**src/rtl/vga_timing_gen.sv**
```systemverilog
// Raster timing generator: pixel divider, h/v counters, sync/blank decode and frame strobe.
// Define VGA_SYNC_PIPE_EN to register hsync/vsync/video_on one pixel behind the counters.
module vga_timing_gen #(
   parameter int unsigned CLK_DIV  = 4,
   parameter int unsigned H_ACTIVE = 640,
   parameter int unsigned H_FP     = 16,
   parameter int unsigned H_SYNC   = 96,
   parameter int unsigned H_BP     = 48,
   parameter int unsigned V_ACTIVE = 480,
   parameter int unsigned V_FP     = 10,
   parameter int unsigned V_SYNC   = 2,
   parameter int unsigned V_BP     = 33,
   parameter bit          SYNC_POL = 1'b0
) (
   input  logic       clk_i,
   input  logic       rst_ni,
   output logic       pix_tick_o,
   output logic [9:0] h_cnt_o,
   output logic [9:0] v_cnt_o,
   output logic       hsync_o,
   output logic       vsync_o,
   output logic       video_on_o,
   output logic       frame_o
);

   localparam int unsigned DIV_W = (CLK_DIV > 1) ? $clog2(CLK_DIV) : 1;
   localparam logic [DIV_W-1:0] DIV_LAST = DIV_W'(CLK_DIV - 1);

   localparam logic [9:0] H_LAST   = 10'(H_ACTIVE + H_FP + H_SYNC + H_BP - 1);
   localparam logic [9:0] V_LAST   = 10'(V_ACTIVE + V_FP + V_SYNC + V_BP - 1);
   localparam logic [9:0] H_ACT    = 10'(H_ACTIVE);
   localparam logic [9:0] V_ACT    = 10'(V_ACTIVE);
   localparam logic [9:0] V_ACT_M1 = 10'(V_ACTIVE - 1);
   localparam logic [9:0] HS_FIRST = 10'(H_ACTIVE + H_FP);
   localparam logic [9:0] HS_LAST  = 10'(H_ACTIVE + H_FP + H_SYNC - 1);
   localparam logic [9:0] VS_FIRST = 10'(V_ACTIVE + V_FP);
   localparam logic [9:0] VS_LAST  = 10'(V_ACTIVE + V_FP + V_SYNC - 1);

   logic [DIV_W-1:0] div_q, div_d;
   logic [9:0]       h_cnt_q, h_cnt_d;
   logic [9:0]       v_cnt_q, v_cnt_d;
   logic             frame_q, frame_d;
   logic             pix_tick, h_wrap;
   logic             hs_dec, vs_dec, vid_dec;

   always_comb begin
      pix_tick = (div_q == DIV_LAST);
      div_d    = pix_tick ? '0 : div_q + 1'b1;
      h_wrap   = (h_cnt_q == H_LAST);
      h_cnt_d  = h_cnt_q;
      v_cnt_d  = v_cnt_q;
      if (pix_tick) begin
         if (h_wrap) begin
            h_cnt_d = '0;
            v_cnt_d = (v_cnt_q == V_LAST) ? '0 : v_cnt_q + 1'b1;
         end else begin
            h_cnt_d = h_cnt_q + 1'b1;
         end
      end
      // Strobe on the edge that loads (0, V_ACTIVE): first blanking line begins
      frame_d = pix_tick & h_wrap & (v_cnt_q == V_ACT_M1);
   end

   always_comb begin
      hs_dec  = ((h_cnt_q >= HS_FIRST) && (h_cnt_q <= HS_LAST)) ? SYNC_POL : ~SYNC_POL;
      vs_dec  = ((v_cnt_q >= VS_FIRST) && (v_cnt_q <= VS_LAST)) ? SYNC_POL : ~SYNC_POL;
      vid_dec = (h_cnt_q < H_ACT) && (v_cnt_q < V_ACT);
   end

   always_ff @(posedge clk_i) begin
      if (!rst_ni) begin
         div_q   <= '0;
         h_cnt_q <= '0;
         v_cnt_q <= '0;
         frame_q <= 1'b0;
      end else begin
         div_q   <= div_d;
         h_cnt_q <= h_cnt_d;
         v_cnt_q <= v_cnt_d;
         frame_q <= frame_d;
      end
   end

`ifdef VGA_SYNC_PIPE_EN
   logic hsync_q, vsync_q, video_on_q;

   always_ff @(posedge clk_i) begin
      if (!rst_ni) begin
         hsync_q    <= ~SYNC_POL;
         vsync_q    <= ~SYNC_POL;
         video_on_q <= 1'b0;
      end else if (pix_tick) begin
         hsync_q    <= hs_dec;
         vsync_q    <= vs_dec;
         video_on_q <= vid_dec;
      end
   end

   assign hsync_o    = hsync_q;
   assign vsync_o    = vsync_q;
   assign video_on_o = video_on_q;
`else
   assign hsync_o    = hs_dec;
   assign vsync_o    = vs_dec;
   assign video_on_o = vid_dec;
`endif

   assign pix_tick_o = pix_tick;
   assign h_cnt_o    = h_cnt_q;
   assign v_cnt_o    = v_cnt_q;
   assign frame_o    = frame_q;

endmodule
```
**config.mk**
```make
export PLATFORM = ihp-sg13g2
export DESIGN_NAME = vga_timing_gen
export DESIGN_NICKNAME = d
export VERILOG_FILES = /design/src/rtl/vga_timing_gen.sv
export SDC_FILE = /design/constraint.sdc
export NUM_CORES = 1
export LEC_CHECK = 0
export ABC_CLOCK_PERIOD_IN_PS = 3400
export BUFFER_PORTS_ARGS = -buffer_cell sg13g2_buf_2
export CAP_MARGIN = 20
export CORE_AREA = 17 17 80 83
export CTS_CLUSTER_SIZE = 8
export DETAILED_ROUTE_END_ITERATION = 10
export DIE_AREA = 0 0 97 100
export PLACE_DENSITY = 0.83
export SLEW_MARGIN = 30
export SYNTH_ARGS = -nofsm -noshare
export SYNTH_HDL_FRONTEND = slang
export SYNTH_SLANG_ARGS = --single-unit
```
**constraint.sdc**
```tcl
create_clock -name clk_i -period 3.4 [get_ports clk_i]
set_input_delay 0.34 -clock clk_i [delete_from_list [all_inputs] [get_ports clk_i]]
set_output_delay 0.34 -clock clk_i [all_outputs]
set_load 0.05 [all_outputs]
```
==> reports/summary.json, run 1 <==
{
  "most_prevalent_standard_cell_on_the_critical_path": "sg13g2_nor3_2",
  "route.final.wire_length_um": 3880,
  "yosys.area_share.simple": 0.317,
  "number_of_global_route_vias_before_repair": 1018,
  "main_combinational_cell_family_by_area_after_synthesis": "simple AND/OR/NAND/NOR gates",
  "final_hold_viol_count": 0,
  "drt_drc_violations_left": 0,
  "drv_fanout": 0,
  "power_density_nw_per_um2": 177,
  "detailroute.wirelength.metal3_um": 1540,
  "postCtsSetupBuffers": 0,
  "post_synth_inst_count": 130,
  "clock.fmax_ghz": 0.708,
  "area_contributors_post_synth": "sg13g2_dfrbpq_1 51%, sg13g2_xnor2_1 6.6%, sg13g2_nor2_1 6.3%",
  "tritoncts": "done",
  "relative_max_transition_margin": 0.849,
  "vias_per_cell": 5.81,
  "outcome": "complete, no violations",
  "timing_max_transition_violations_final": 0,
  "die_x_um": 97,
  "dr_wl_metal4_um": 134,
  "clkSinkCount": 23,
  "crit_path_cell_trace": "and4_1 > nand4_1 > nor3_2 > a21oi_1 > nor3_2",
  "detail_route.iter0.violations": 45,
  "ys_warn_count": 1,
  "antenna_violations_before_repair": 0,
  "worst-slew-pin-transition_ns": 0.380,
  "synth_top_area_share": 0.511,
  "capturing_element_type_of_the_critical_path": "flip-flop",
  "library_cell_used_as_clock_root_buffer": "sg13g2_buf_2",
  "worst_setup_path_start_kind": "flip-flop",
  "drive_above_1_share": 0.190,
  "synth.mux.area_fraction": 0,
  "cts.hold.buffers_added": 0,
  "tapCellCount": 0,
  "insertion_delay_ns": 0.20,
  "post-synth-top-count-cell": "sg13g2_dfrbpq_1",
  "fp-row-count": 16,
  "cellLeakagePower_nw": 81.0,
  "via_count": 1069,
  "die_height_um": 100,
  "cp_data_required_time_ns": 3.48,
  "timing.clock.skew_ns": 0.0109,
  "syn-mean-instance-area_um2": 17.0,
  "timing.critical_path.slowest_stage_cell": "sg13g2_nand4_1",
  "floorplan.initialDensity": 0.584,
  "num_antenna_cells": 0,
  "grt_start_max_net_pins": 9,
  "synthDominantAreaCellType": "sg13g2_dfrbpq_1",
  "yosys_register_bits": 23,
  "clkTransAtPathRegs_ns": 0.07,
  "fillCellCount": 190,
  "drv_cap": 0,
  "drt-metal2-wl_um": 2200,
  "final.setup.worst_slack_ns": 1.99,
  "finalWorstPathRequiredPeriod_ns": 1.41,
  "dieArea_um2": 9700,
  "port-buffer-count": 26,
  "ff2ff_path_depth": 5,
  "globalRouteTotalUtil": 0.0618,
  "total_area_of_multi_input_combinational_cells_um2": 1020,
  "wl_per_cell_um": 21.1,
  "rsz0062_at_grt": "no",
  "place.gp.congestion": 0.473,
  "vdd_drop_max_v": 0.00101,
  "ys_seq_area_frac": 0.511,
  "design.final.nets": 187,
  "synth-compound-area-share": 0.0412,
  "netlist_area_um2": 2200,
  "area_growth_syn_to_layout_pct": 19.9,
  "cts_buffers": 5,
  "buffer_levels_on_the_longest_clock_path": 2,
  "antenna_left": 0,
  "final.period_utilization": 0.415,
  "globalRoute.totalOverflow": 0,
  "dp_slack_ns": 2.04,
  "worst_hold_path.num_cells": 1,
  "post_synth_most_frequent_cells": "23 x sg13g2_dfrbpq_1, 19 x sg13g2_nor2_1, 11 x sg13g2_nand2_1",
  "synth.lib_cells_used.distinct": 24,
  "final_count_of_negative_setup_slack_endpoints": 0,
  "crit_path_max_fanout": 7,
  "cts_htree_levels": 2,
  "slowest_delay_ns": 0.36,
  "fp.coreArea_um2": 3770,
  "critical_path_class": "reg -> reg",
  "yosys.area_share.xor_xnor": 0.105,
  "primary_ff_master_synth": "sg13g2_dfrbpq_1",
  "dpl.hpwl_um": 3040,
  "crit_arrival_ns": 1.49,
  "seq_area_um2": 1130,
  "final_setup_tns_ns": 0,
  "drt-pass1-iter-count": 4,
  "post_cts.resized_instances": 0,
  "holdCritPathClass": "reg -> reg",
  "pin_count": 27,
  "grt_pass1_wl_um": 6330
}
-- metrics by stage --
step	utilization	instances	hold WS (ns)	area [um2]	power (mW)
after floorplan	-	152	0.279	2360	0.384
after global placement	0.687	178	0.290	2590	0.387
after detailed placement	0.687	178	0.322	2590	0.387
after CTS	0.700	184	0.332	2640	0.470
after global routing	0.700	184	0.312	2640	0.482
final	0.700	184	0.344	2640	0.467
-- flip-flops by register name, summed over array words and instances, names as in the netlist --
signal,cells
div_q,2
frame_o,1
h_cnt_o,10
v_cnt_o,10
-- worst max-delay path, delay by kind of cell, from the launching register on --
family          cells  cell delay, ns
compound gates      1            0.12
flops               1            0.25
simple gates        4            0.92
-- routing by layer --
metal   track usage  part of all wire  vias to the layer above
Metal2        0.175              0.57                      482
Metal1            -                 -                      554
Metal3       0.0862              0.40                       33
Metal5            0                 0                        -
Metal4            0             0.035                        0
-- area by class of cell --
type,count,share of cell area
clock buffer,5,0.0172
tie,23,0.0631
sequential,23,0.426
timing repair buffer,28,0.0947
multi-input combinational,99,0.386
clock inverter,1,0.00206
inverter,5,0.0103
-- kinds of logic after synthesis --
group,count (synthesis)
AO/OA/AOI/OAI,10
XOR/XNOR,16
buffers and inverters,7
flip-flops,23
other,1
AND/OR/NAND/NOR,73
-- power breakdown --
group	internal (mW)	switching, mW	total, mW
clock	0.0304	0.0564	0.0868
combinational	0.00312	0.00959	0.0127
sequential	0.366	0.00211	0.368
total	0.399	0.0681	0.467
-- layout by cell type, fill, tap and decap left out --
cell type,count
sg13g2_a21oi_1,4
sg13g2_and2_1,4
sg13g2_and3_1,1
sg13g2_and4_1,3
sg13g2_buf_1,2
sg13g2_buf_2,31
sg13g2_dfrbpq_1,23
sg13g2_inv_1,6
sg13g2_nand2_1,11
sg13g2_nand3_1,7
sg13g2_nand4_1,6
sg13g2_nor2_1,19
sg13g2_nor2b_1,4
sg13g2_nor3_1,5
sg13g2_nor3_2,3
sg13g2_nor4_1,4
sg13g2_nor4_2,1
sg13g2_o21ai_1,6
sg13g2_or2_1,1
sg13g2_or3_1,2
sg13g2_or4_1,2
sg13g2_tiehi,23
sg13g2_xnor2_1,10
sg13g2_xor2_1,6
-- path summary, 6_finish.rpt --
path                  startpoint                       to  slack (ns)
max reg2reg  div_q[0]$_SDFF_PP0_  v_cnt_o[9]$_SDFFE_PN0P_        1.99
min reg2reg  div_q[0]$_SDFF_PP0_      div_q[0]$_SDFF_PP0_        0.34
min          div_q[0]$_SDFF_PP0_      div_q[0]$_SDFF_PP0_        0.34
max          div_q[0]$_SDFF_PP0_  v_cnt_o[9]$_SDFFE_PN0P_        1.99
(Power assumes the default switching activity.)
==> inputs of run 2 (changes only) <==
==> config.mk (replaced) <==
export PLATFORM = ihp-sg13g2
export DESIGN_NAME = vga_timing_gen
export DESIGN_NICKNAME = d
export VERILOG_FILES = /design/src/rtl/vga_timing_gen.sv
export SDC_FILE = /design/constraint.sdc
export NUM_CORES = 1
export LEC_CHECK = 0
export ABC_AREA = 1
export ABC_CLOCK_PERIOD_IN_PS = 1200
export BUFFER_PORTS_ARGS = -buffer_cell sg13g2_buf_2
export CAP_MARGIN = 20
export CORE_MARGIN = 17
export CORE_UTILIZATION = 49
export CTS_CLUSTER_SIZE = 8
export DETAILED_ROUTE_END_ITERATION = 10
export PLACE_DENSITY = 0.77
export SLEW_MARGIN = 30
export SYNTH_ARGS = -nofsm -noshare
export SYNTH_HDL_FRONTEND = slang
export SYNTH_SLANG_ARGS = --single-unit
==> constraint.sdc (replaced) <==
create_clock -name clk_i -period 1.2 [get_ports clk_i]
set_input_delay 0.12 -clock clk_i [delete_from_list [all_inputs] [get_ports clk_i]]
set_output_delay 0.12 -clock clk_i [all_outputs]
set_load 0.05 [all_outputs]
==> run 2 against run 1 <==
Effect of this change: highest routed layer unchanged; critical path depth is 1 higher; clock skew is 0.0023 ns higher; sequential power grew to 2.8 times the previous value; final area is 2.3% higher; die area is 3.9% higher; clock power grew to 3.0 times the previous value; combinational power grew to 3.2 times the previous value; count of clock-buffer cells in the layout is 2 higher; core utilization is 6.0 points lower; worst hold slack worse by 0.21 ns; synthesized cell count is 17% higher.
==> reports/summary.json, run 2 <==
{
  "design_power_total_mw": 1.35,
  "synth_top_area_share": 0.521,
  "area_growth_syn_to_layout_pct": 25.2,
  "antenna_left": 0,
  "final_count_of_negative_setup_slack_endpoints": 0,
  "pin_count": 27,
  "cts_htree_levels": 2,
  "tritoncts": "done",
  "die_height_um": 100,
  "yosys_register_bits": 23,
  "synthDominantAreaCellType": "sg13g2_dfrbpq_1",
  "fp-row-count": 17,
  "port-buffer-count": 26,
  "grt_pass1_wl_um": 6420,
  "yosys.area_share.simple": 0.371,
  "floorplan.initialDensity": 0.511,
  "ff2ff_path_depth": 8,
  "wl_per_cell_um": 18.2,
  "drv_cap": 0,
  "main_combinational_cell_family_by_area_after_synthesis": "simple AND/OR/NAND/NOR gates",
  "tapCellCount": 0,
  "drv_fanout": 0,
  "ys_warn_count": 1,
  "primary_ff_master_synth": "sg13g2_dfrbpq_1",
  "number_of_global_route_vias_before_repair": 1083,
  "post_synth_most_frequent_cells": "28 x sg13g2_nor2_1, 25 x sg13g2_nand2_1, 23 x sg13g2_dfrbpq_1",
  "globalRoute.totalOverflow": 0,
  "area_contributors_post_synth": "sg13g2_dfrbpq_1 52%, sg13g2_nor2_1 9.4%, sg13g2_nand2_1 8.4%",
  "synth-compound-area-share": 0.0420,
  "worstSetupStartpoint": "v_cnt_o[7]$_SDFFE_PN0P_",
  "route.final.wire_length_um": 3890,
  "buffer_levels_on_the_longest_clock_path": 2,
  "design.final.nets": 215,
  "globalRouteTotalUtil": 0.0596,
  "layout.cells.most_common": "sg13g2_buf_2",
  "crit_arrival_ns": 1.00,
  "relative_max_transition_margin": 0.928,
  "synth.mux.area_fraction": 0,
  "termination_of_the_worst_setup_path": "vsync_o",
  "finalWorstPathRequiredPeriod_ns": 1.12,
  "timing_max_transition_violations_final": 0,
  "die_x_um": 100,
  "vias_per_cell": 5.11,
  "drt-pass1-iter-count": 4,
  "netlist_area_um2": 2160,
  "vdd_drop_max_v": 0.00343,
  "cts_buffers": 5,
  "capturing_element_type_of_the_critical_path": "primary output",
  "holdCritPathClass": "in -> reg",
  "antenna_violations_before_repair": 0,
  "drive_above_1_share": 0.238,
  "syn-mean-instance-area_um2": 14.2,
  "final_setup_tns_ns": 0,
  "clkTransAtPathRegs_ns": 0.06,
  "ys_seq_area_frac": 0.521,
  "seq_area_um2": 1140,
  "final.period_utilization": 0.935,
  "r2r-end": "h_cnt_o[9]$_SDFFE_PN0P_",
  "fillCellCount": 226,
  "insertion_delay_ns": 0.20,
  "place.gp.congestion": 0.509,
  "final_hold_viol_count": 0,
  "cp_data_required_time_ns": 1.08,
  "timing.clock.skew_ns": 0.0132,
  "fp.coreArea_um2": 4230,
  "dieArea_um2": 10100,
  "drt_drc_violations_left": 0,
  "layout_common_cells": "32 x sg13g2_buf_2, 25 x sg13g2_nor2_1, 23 x sg13g2_nand2_1, 23 x sg13g2_tiehi, 20 x sg13g2_inv_1",
  "dpl.hpwl_um": 3180,
  "clkSinkCount": 23,
  "rrSetupSlack_ns": 0.11,
  "synth.lib_cells_used.distinct": 17,
  "postLayoutCoreUtil": 0.640,
  "worst_setup_path_start_kind": "flip-flop",
  "post_synth_inst_count": 152,
  "grt_start_max_net_pins": 9,
  "post-synth-top-count-cell": "sg13g2_nor2_1",
  "crit_path_max_fanout": 3,
  "outcome": "complete, no violations",
  "power_density_nw_per_um2": 498,
  "clock.fmax_ghz": 0.891,
  "total_area_of_multi_input_combinational_cells_um2": 931,
  "num_antenna_cells": 0,
  "critical_path_class": "reg -> out",
  "worst-slew-pin-transition_ns": 0.181,
  "cellLeakagePower_nw": 106,
  "detail_route.iter0.violations": 118,
  "yosys.area_share.xor_xnor": 0,
  "library_cell_used_as_clock_root_buffer": "sg13g2_buf_2",
  "via_count": 1093,
  "reg2reg_from": "div_q[0]$_SDFF_PP0_"
}
==> run 2: cells by family after synthesis <==
logic type,count (synthesis)
AOI/OAI and AO/OA,10
and+or+nand+nor,97
buffers and inverters,21
other,1
DFF,23
==> run 2: layout make-up <==
| cell class | count | area share |
|---|---|---|
| Timing Repair Buffer | 34 | 0.112 |
| Clock buffer | 7 | 0.0221 |
| Inverter | 19 | 0.0382 |
| Tie cell | 23 | 0.0617 |
| Sequential cell | 23 | 0.420 |
| Multi-Input combinational cell | 107 | 0.344 |
| Clock inverter | 1 | 0.00201 |
==> run 2: worst max-delay path, stage by stage (launching register included) <==
cell	delay [ns]
sg13g2_dfrbpq_1	0.22
sg13g2_nand2_2	0.09
sg13g2_nor2_2	0.08
sg13g2_nand2_1	0.10
sg13g2_nor2_2	0.10
sg13g2_nand2b_1	0.07
sg13g2_buf_2	0.14
==> run 2: where the power goes <==
part           internal [mW]  switching, mW
Sequential              1.04        0.00439
Clock                  0.104          0.160
Combinational         0.0100         0.0307
Total                   1.15          0.195
==> run 2: per-layer routing <==
layer	part of all wire	wire length [um]	GRT usage	vias to the layer above
Metal5	0	0	0	-
Metal2	0.56	2170	0.161	454
Metal3	0.41	1580	0.0856	34
Metal1	-	-	-	605
Metal4	0.036	141	0.00201	0
==> run 2: what timing repair did <==
item                                    CTS  global route
pin swaps                                 0             1
setup buffers                             0             3
hold buffers                              0             0
endpoints found under the setup margin    2            12
gates resized for setup                   2            12
hold endpoints to repair                  0             0
==> run 2: per-stage QoR <==
step | worst slack (ns) | instances | cell area, um2 | hold WS [ns]
finish | 0.0774 | 214 | 2710 | 0.131
detailed placement | 0.0225 | 203 | 2570 | 0.281
global placement | 0.0923 | 203 | 2570 | 0.275
floorplan | 0.0236 | 174 | 2320 | 0.206
CTS | 0.0175 | 211 | 2640 | 0.116
global route | -0.0264 | 214 | 2710 | 0.113
==> run 2: how the worst min path moves through the flow <==
stage	from	endpoint	slack, ns	cells past startpoint
finish	rst_ni	v_cnt_o[7]$_SDFFE_PN0P_	0.13	3
global route	rst_ni	v_cnt_o[7]$_SDFFE_PN0P_	0.11	3
CTS	rst_ni	v_cnt_o[1]$_SDFFE_PN0P_	0.12	3
detailed placement	div_q[0]$_SDFF_PP0_	div_q[0]$_SDFF_PP0_	0.28	1
global placement	div_q[0]$_SDFF_PP0_	div_q[0]$_SDFF_PP0_	0.27	1
floorplan	rst_ni	v_cnt_o[4]$_SDFFE_PN0P_	0.21	2
==> inputs of run 3 (changes only) <==
--- a/config.mk
+++ b/config.mk
@@ -13,7 +13,7 @@
 export CORE_UTILIZATION = 49
 export CTS_CLUSTER_SIZE = 8
 export DETAILED_ROUTE_END_ITERATION = 10
-export PLACE_DENSITY = 0.77
+export PLACE_DENSITY_LB_ADDON = 0.2
 export SLEW_MARGIN = 30
 export SYNTH_ARGS = -nofsm -noshare
 export SYNTH_HDL_FRONTEND = slang
==> run 3 against run 2 <==
Effect of this change: final area rose by 1.9%; die area did not move; final cell count increased by 2.8%; worst hold slack got worse by 0.0095 ns; non-clock buffer count grew 7; sequential share of layout area shrank 0.58 points; wire length grew 4.1%; critical path type is now reg -> reg; highest routed layer unchanged.
==> reports/summary.json, run 3 (synthesis results as in run 2) <==
{
  "outcome": "complete, no violations",
  "floorplan.initialDensity": 0.511,
  "cp_num_cells": 8,
  "library_cell_used_as_clock_root_buffer": "sg13g2_buf_2",
  "drt_drc_violations_left": 0,
  "drive_above_1_share": 0.255,
  "grt_start_max_net_pins": 9,
  "holdCritPathClass": "in -> reg",
  "tapCellCount": 0,
  "num_antenna_cells": 0,
  "insertion_delay_ns": 0.21,
  "timing_max_transition_violations_final": 0,
  "power_density_nw_per_um2": 490,
  "globalRoute.totalOverflow": 0,
  "capturing_element_type_of_the_critical_path": "flip-flop",
  "vias_per_cell": 5.18,
  "wl_per_cell_um": 18.4,
  "area_growth_syn_to_layout_pct": 27.5,
  "whs_ns": 0.121,
  "clkTransAtPathRegs_ns": 0.07,
  "critical_path_class": "reg -> reg",
  "vdd_drop_max_v": 0.00344,
  "buffer_levels_on_the_longest_clock_path": 2,
  "worstSetupStartpoint": "div_q[1]$_SDFF_PP0_",
  "crit_path_max_fanout": 6,
  "final.period_utilization": 0.942,
  "ff2ff_path_depth": 8,
  "globalRouteTotalUtil": 0.0594,
  "finalWorstPathRequiredPeriod_ns": 1.13,
  "r2r-end": "v_cnt_o[9]$_SDFFE_PN0P_",
  "comb_power_share": 0.032,
  "route.final.wire_length_um": 4050,
  "dp_slack_ns": 0.0830,
  "tritoncts": "done",
  "via_count": 1139,
  "port-buffer-count": 26,
  "dieArea_um2": 10100,
  "antenna_left": 0,
  "fillCellCount": 233,
  "drt-metal2-wl_um": 2370,
  "cp_data_required_time_ns": 1.29,
  "slowest_delay_ns": 0.21,
  "cts.hold.buffers_added": 0,
  "fp.coreArea_um2": 4230,
  "place.gp.congestion": 0.470,
  "reg2reg_from": "div_q[1]$_SDFF_PP0_",
  "drt-pass1-iter-count": 4,
  "cts_buffers": 5,
  "timing.critical_path.slowest_stage_cell": "sg13g2_dfrbpq_2",
  "drv_fanout": 0,
  "crit_family": "simple AND/OR/NAND/NOR gates",
  "detailroute.wirelength.metal3_um": 1510,
  "crit_path_cell_trace": "nand2_2 > nor2_2 > nand3_1 > nor2_2 > buf_1 > nand3_1 > nand2_1 > nor2b_2",
  "cts_htree_levels": 2,
  "cp_num_buf_inv": 1,
  "rrSetupSlack_ns": 0.07,
  "layout.cells.most_common": "sg13g2_buf_2",
  "die_height_um": 100,
  "final_count_of_negative_setup_slack_endpoints": 0,
  "worst_hold_path.num_cells": 3,
  "cellLeakagePower_nw": 100,
  "pin_count": 27,
  "clkSinkCount": 23,
  "total_area_of_multi_input_combinational_cells_um2": 933,
  "worst-slew-pin-transition_ns": 0.188,
  "design.final.nets": 222,
  "layout_common_cells": "32 x sg13g2_buf_2, 23 x sg13g2_nor2_1, 23 x sg13g2_tiehi",
  "relative_max_transition_margin": 0.925,
  "timing.clock.skew_ns": 0.00753,
  "sequentialPowerShare": 0.772,
  "netSwitchingPower_mw": 0.206,
  "crit_arrival_ns": 1.22,
  "dpl.hpwl_um": 3130,
  "clock.fmax_ghz": 0.884,
  "seq_area_um2": 1140,
  "antenna_violations_before_repair": 0,
  "die_x_um": 100,
  "power.internal_mw": 1.15,
  "worst_setup_path_start_kind": "flip-flop",
  "detail_route.iter0.violations": 89,
  "termination_of_the_worst_setup_path": "v_cnt_o[9]$_SDFFE_PN0P_",
  "sw_frac_of_total": 0.152,
  "final_hold_viol_count": 0,
  "fp-row-count": 17,
  "postLayoutCoreUtil": 0.652,
  "drv_cap": 0,
  "number_of_global_route_vias_before_repair": 1065,
  "grt_pass1_wl_um": 6290,
  "clkPwrFrac": 0.196,
  "final.setup.worst_slack_ns": 0.0694,
  "highest_layer": "Metal4",
  "dr_wl_metal4_um": 174
}
[run 3: what timing repair did]
action	4_1_cts	5_1_grt
resized for setup	2	17
cloned	0	0
pin swaps	0	5
setup buffers	0	10
endpoints found under the setup margin	2	16
[run 3: final cells by class]
class | count | area share
Clock buffer | 6 | 0.0191
Clock inverter | 1 | 0.00197
Inverter | 19 | 0.0375
Multi-Input combinational cell | 107 | 0.338
Sequential cell | 23 | 0.414
Tie cell | 23 | 0.0606
Timing Repair Buffer | 41 | 0.128
[run 3: metal layers]
| layer | track usage | vias up |
|---|---|---|
| Metal5 | 0 | - |
| Metal4 | 0.00150 | 0 |
| Metal3 | 0.0754 | 45 |
| Metal2 | 0.174 | 477 |
| Metal1 | - | 617 |
[run 3: stage by stage]
stage | power (mW) | area [um2] | instances | setup TNS [ns]
floorplan | 1.09 | 2320 | 174 | 0
global placement | 1.10 | 2570 | 204 | 0
detailed placement | 1.10 | 2570 | 204 | 0
CTS | 1.35 | 2640 | 211 | 0
global route | 1.39 | 2760 | 220 | -0.271
finish | 1.35 | 2760 | 220 | 0
[run 3: worst min path at each step]
stage,from,endpoint,slack [ns]
after floorplan,rst_ni,v_cnt_o[4]$_SDFFE_PN0P_,0.21
after global placement,div_q[0]$_SDFF_PP0_,div_q[0]$_SDFF_PP0_,0.28
after detailed placement,div_q[0]$_SDFF_PP0_,div_q[0]$_SDFF_PP0_,0.28
after CTS,rst_ni,v_cnt_o[4]$_SDFFE_PN0P_,0.11
after global routing,rst_ni,v_cnt_o[4]$_SDFFE_PN0P_,0.10
final,rst_ni,v_cnt_o[4]$_SDFFE_PN0P_,0.12
[run 3: power groups by stage]
stage               Clock (mW)  Combinational (mW)  Sequential [mW]
floorplan                    0              0.0257             1.07
global placement             0              0.0386             1.06
detailed placement           0              0.0392             1.06
CTS                      0.272              0.0393             1.04
global route             0.306              0.0491             1.04
finish                   0.265              0.0433             1.04
[run 3: worst reg2reg max path, stage by stage, from the launching register on]
cell,delay [ns]
sg13g2_dfrbpq_2,0.21
sg13g2_nand2_2,0.07
sg13g2_nor2_2,0.09
sg13g2_nand3_1,0.12
sg13g2_nor2_2,0.15
sg13g2_buf_1,0.12
sg13g2_nand3_1,0.09
sg13g2_nand2_1,0.05
sg13g2_nor2b_2,0.10
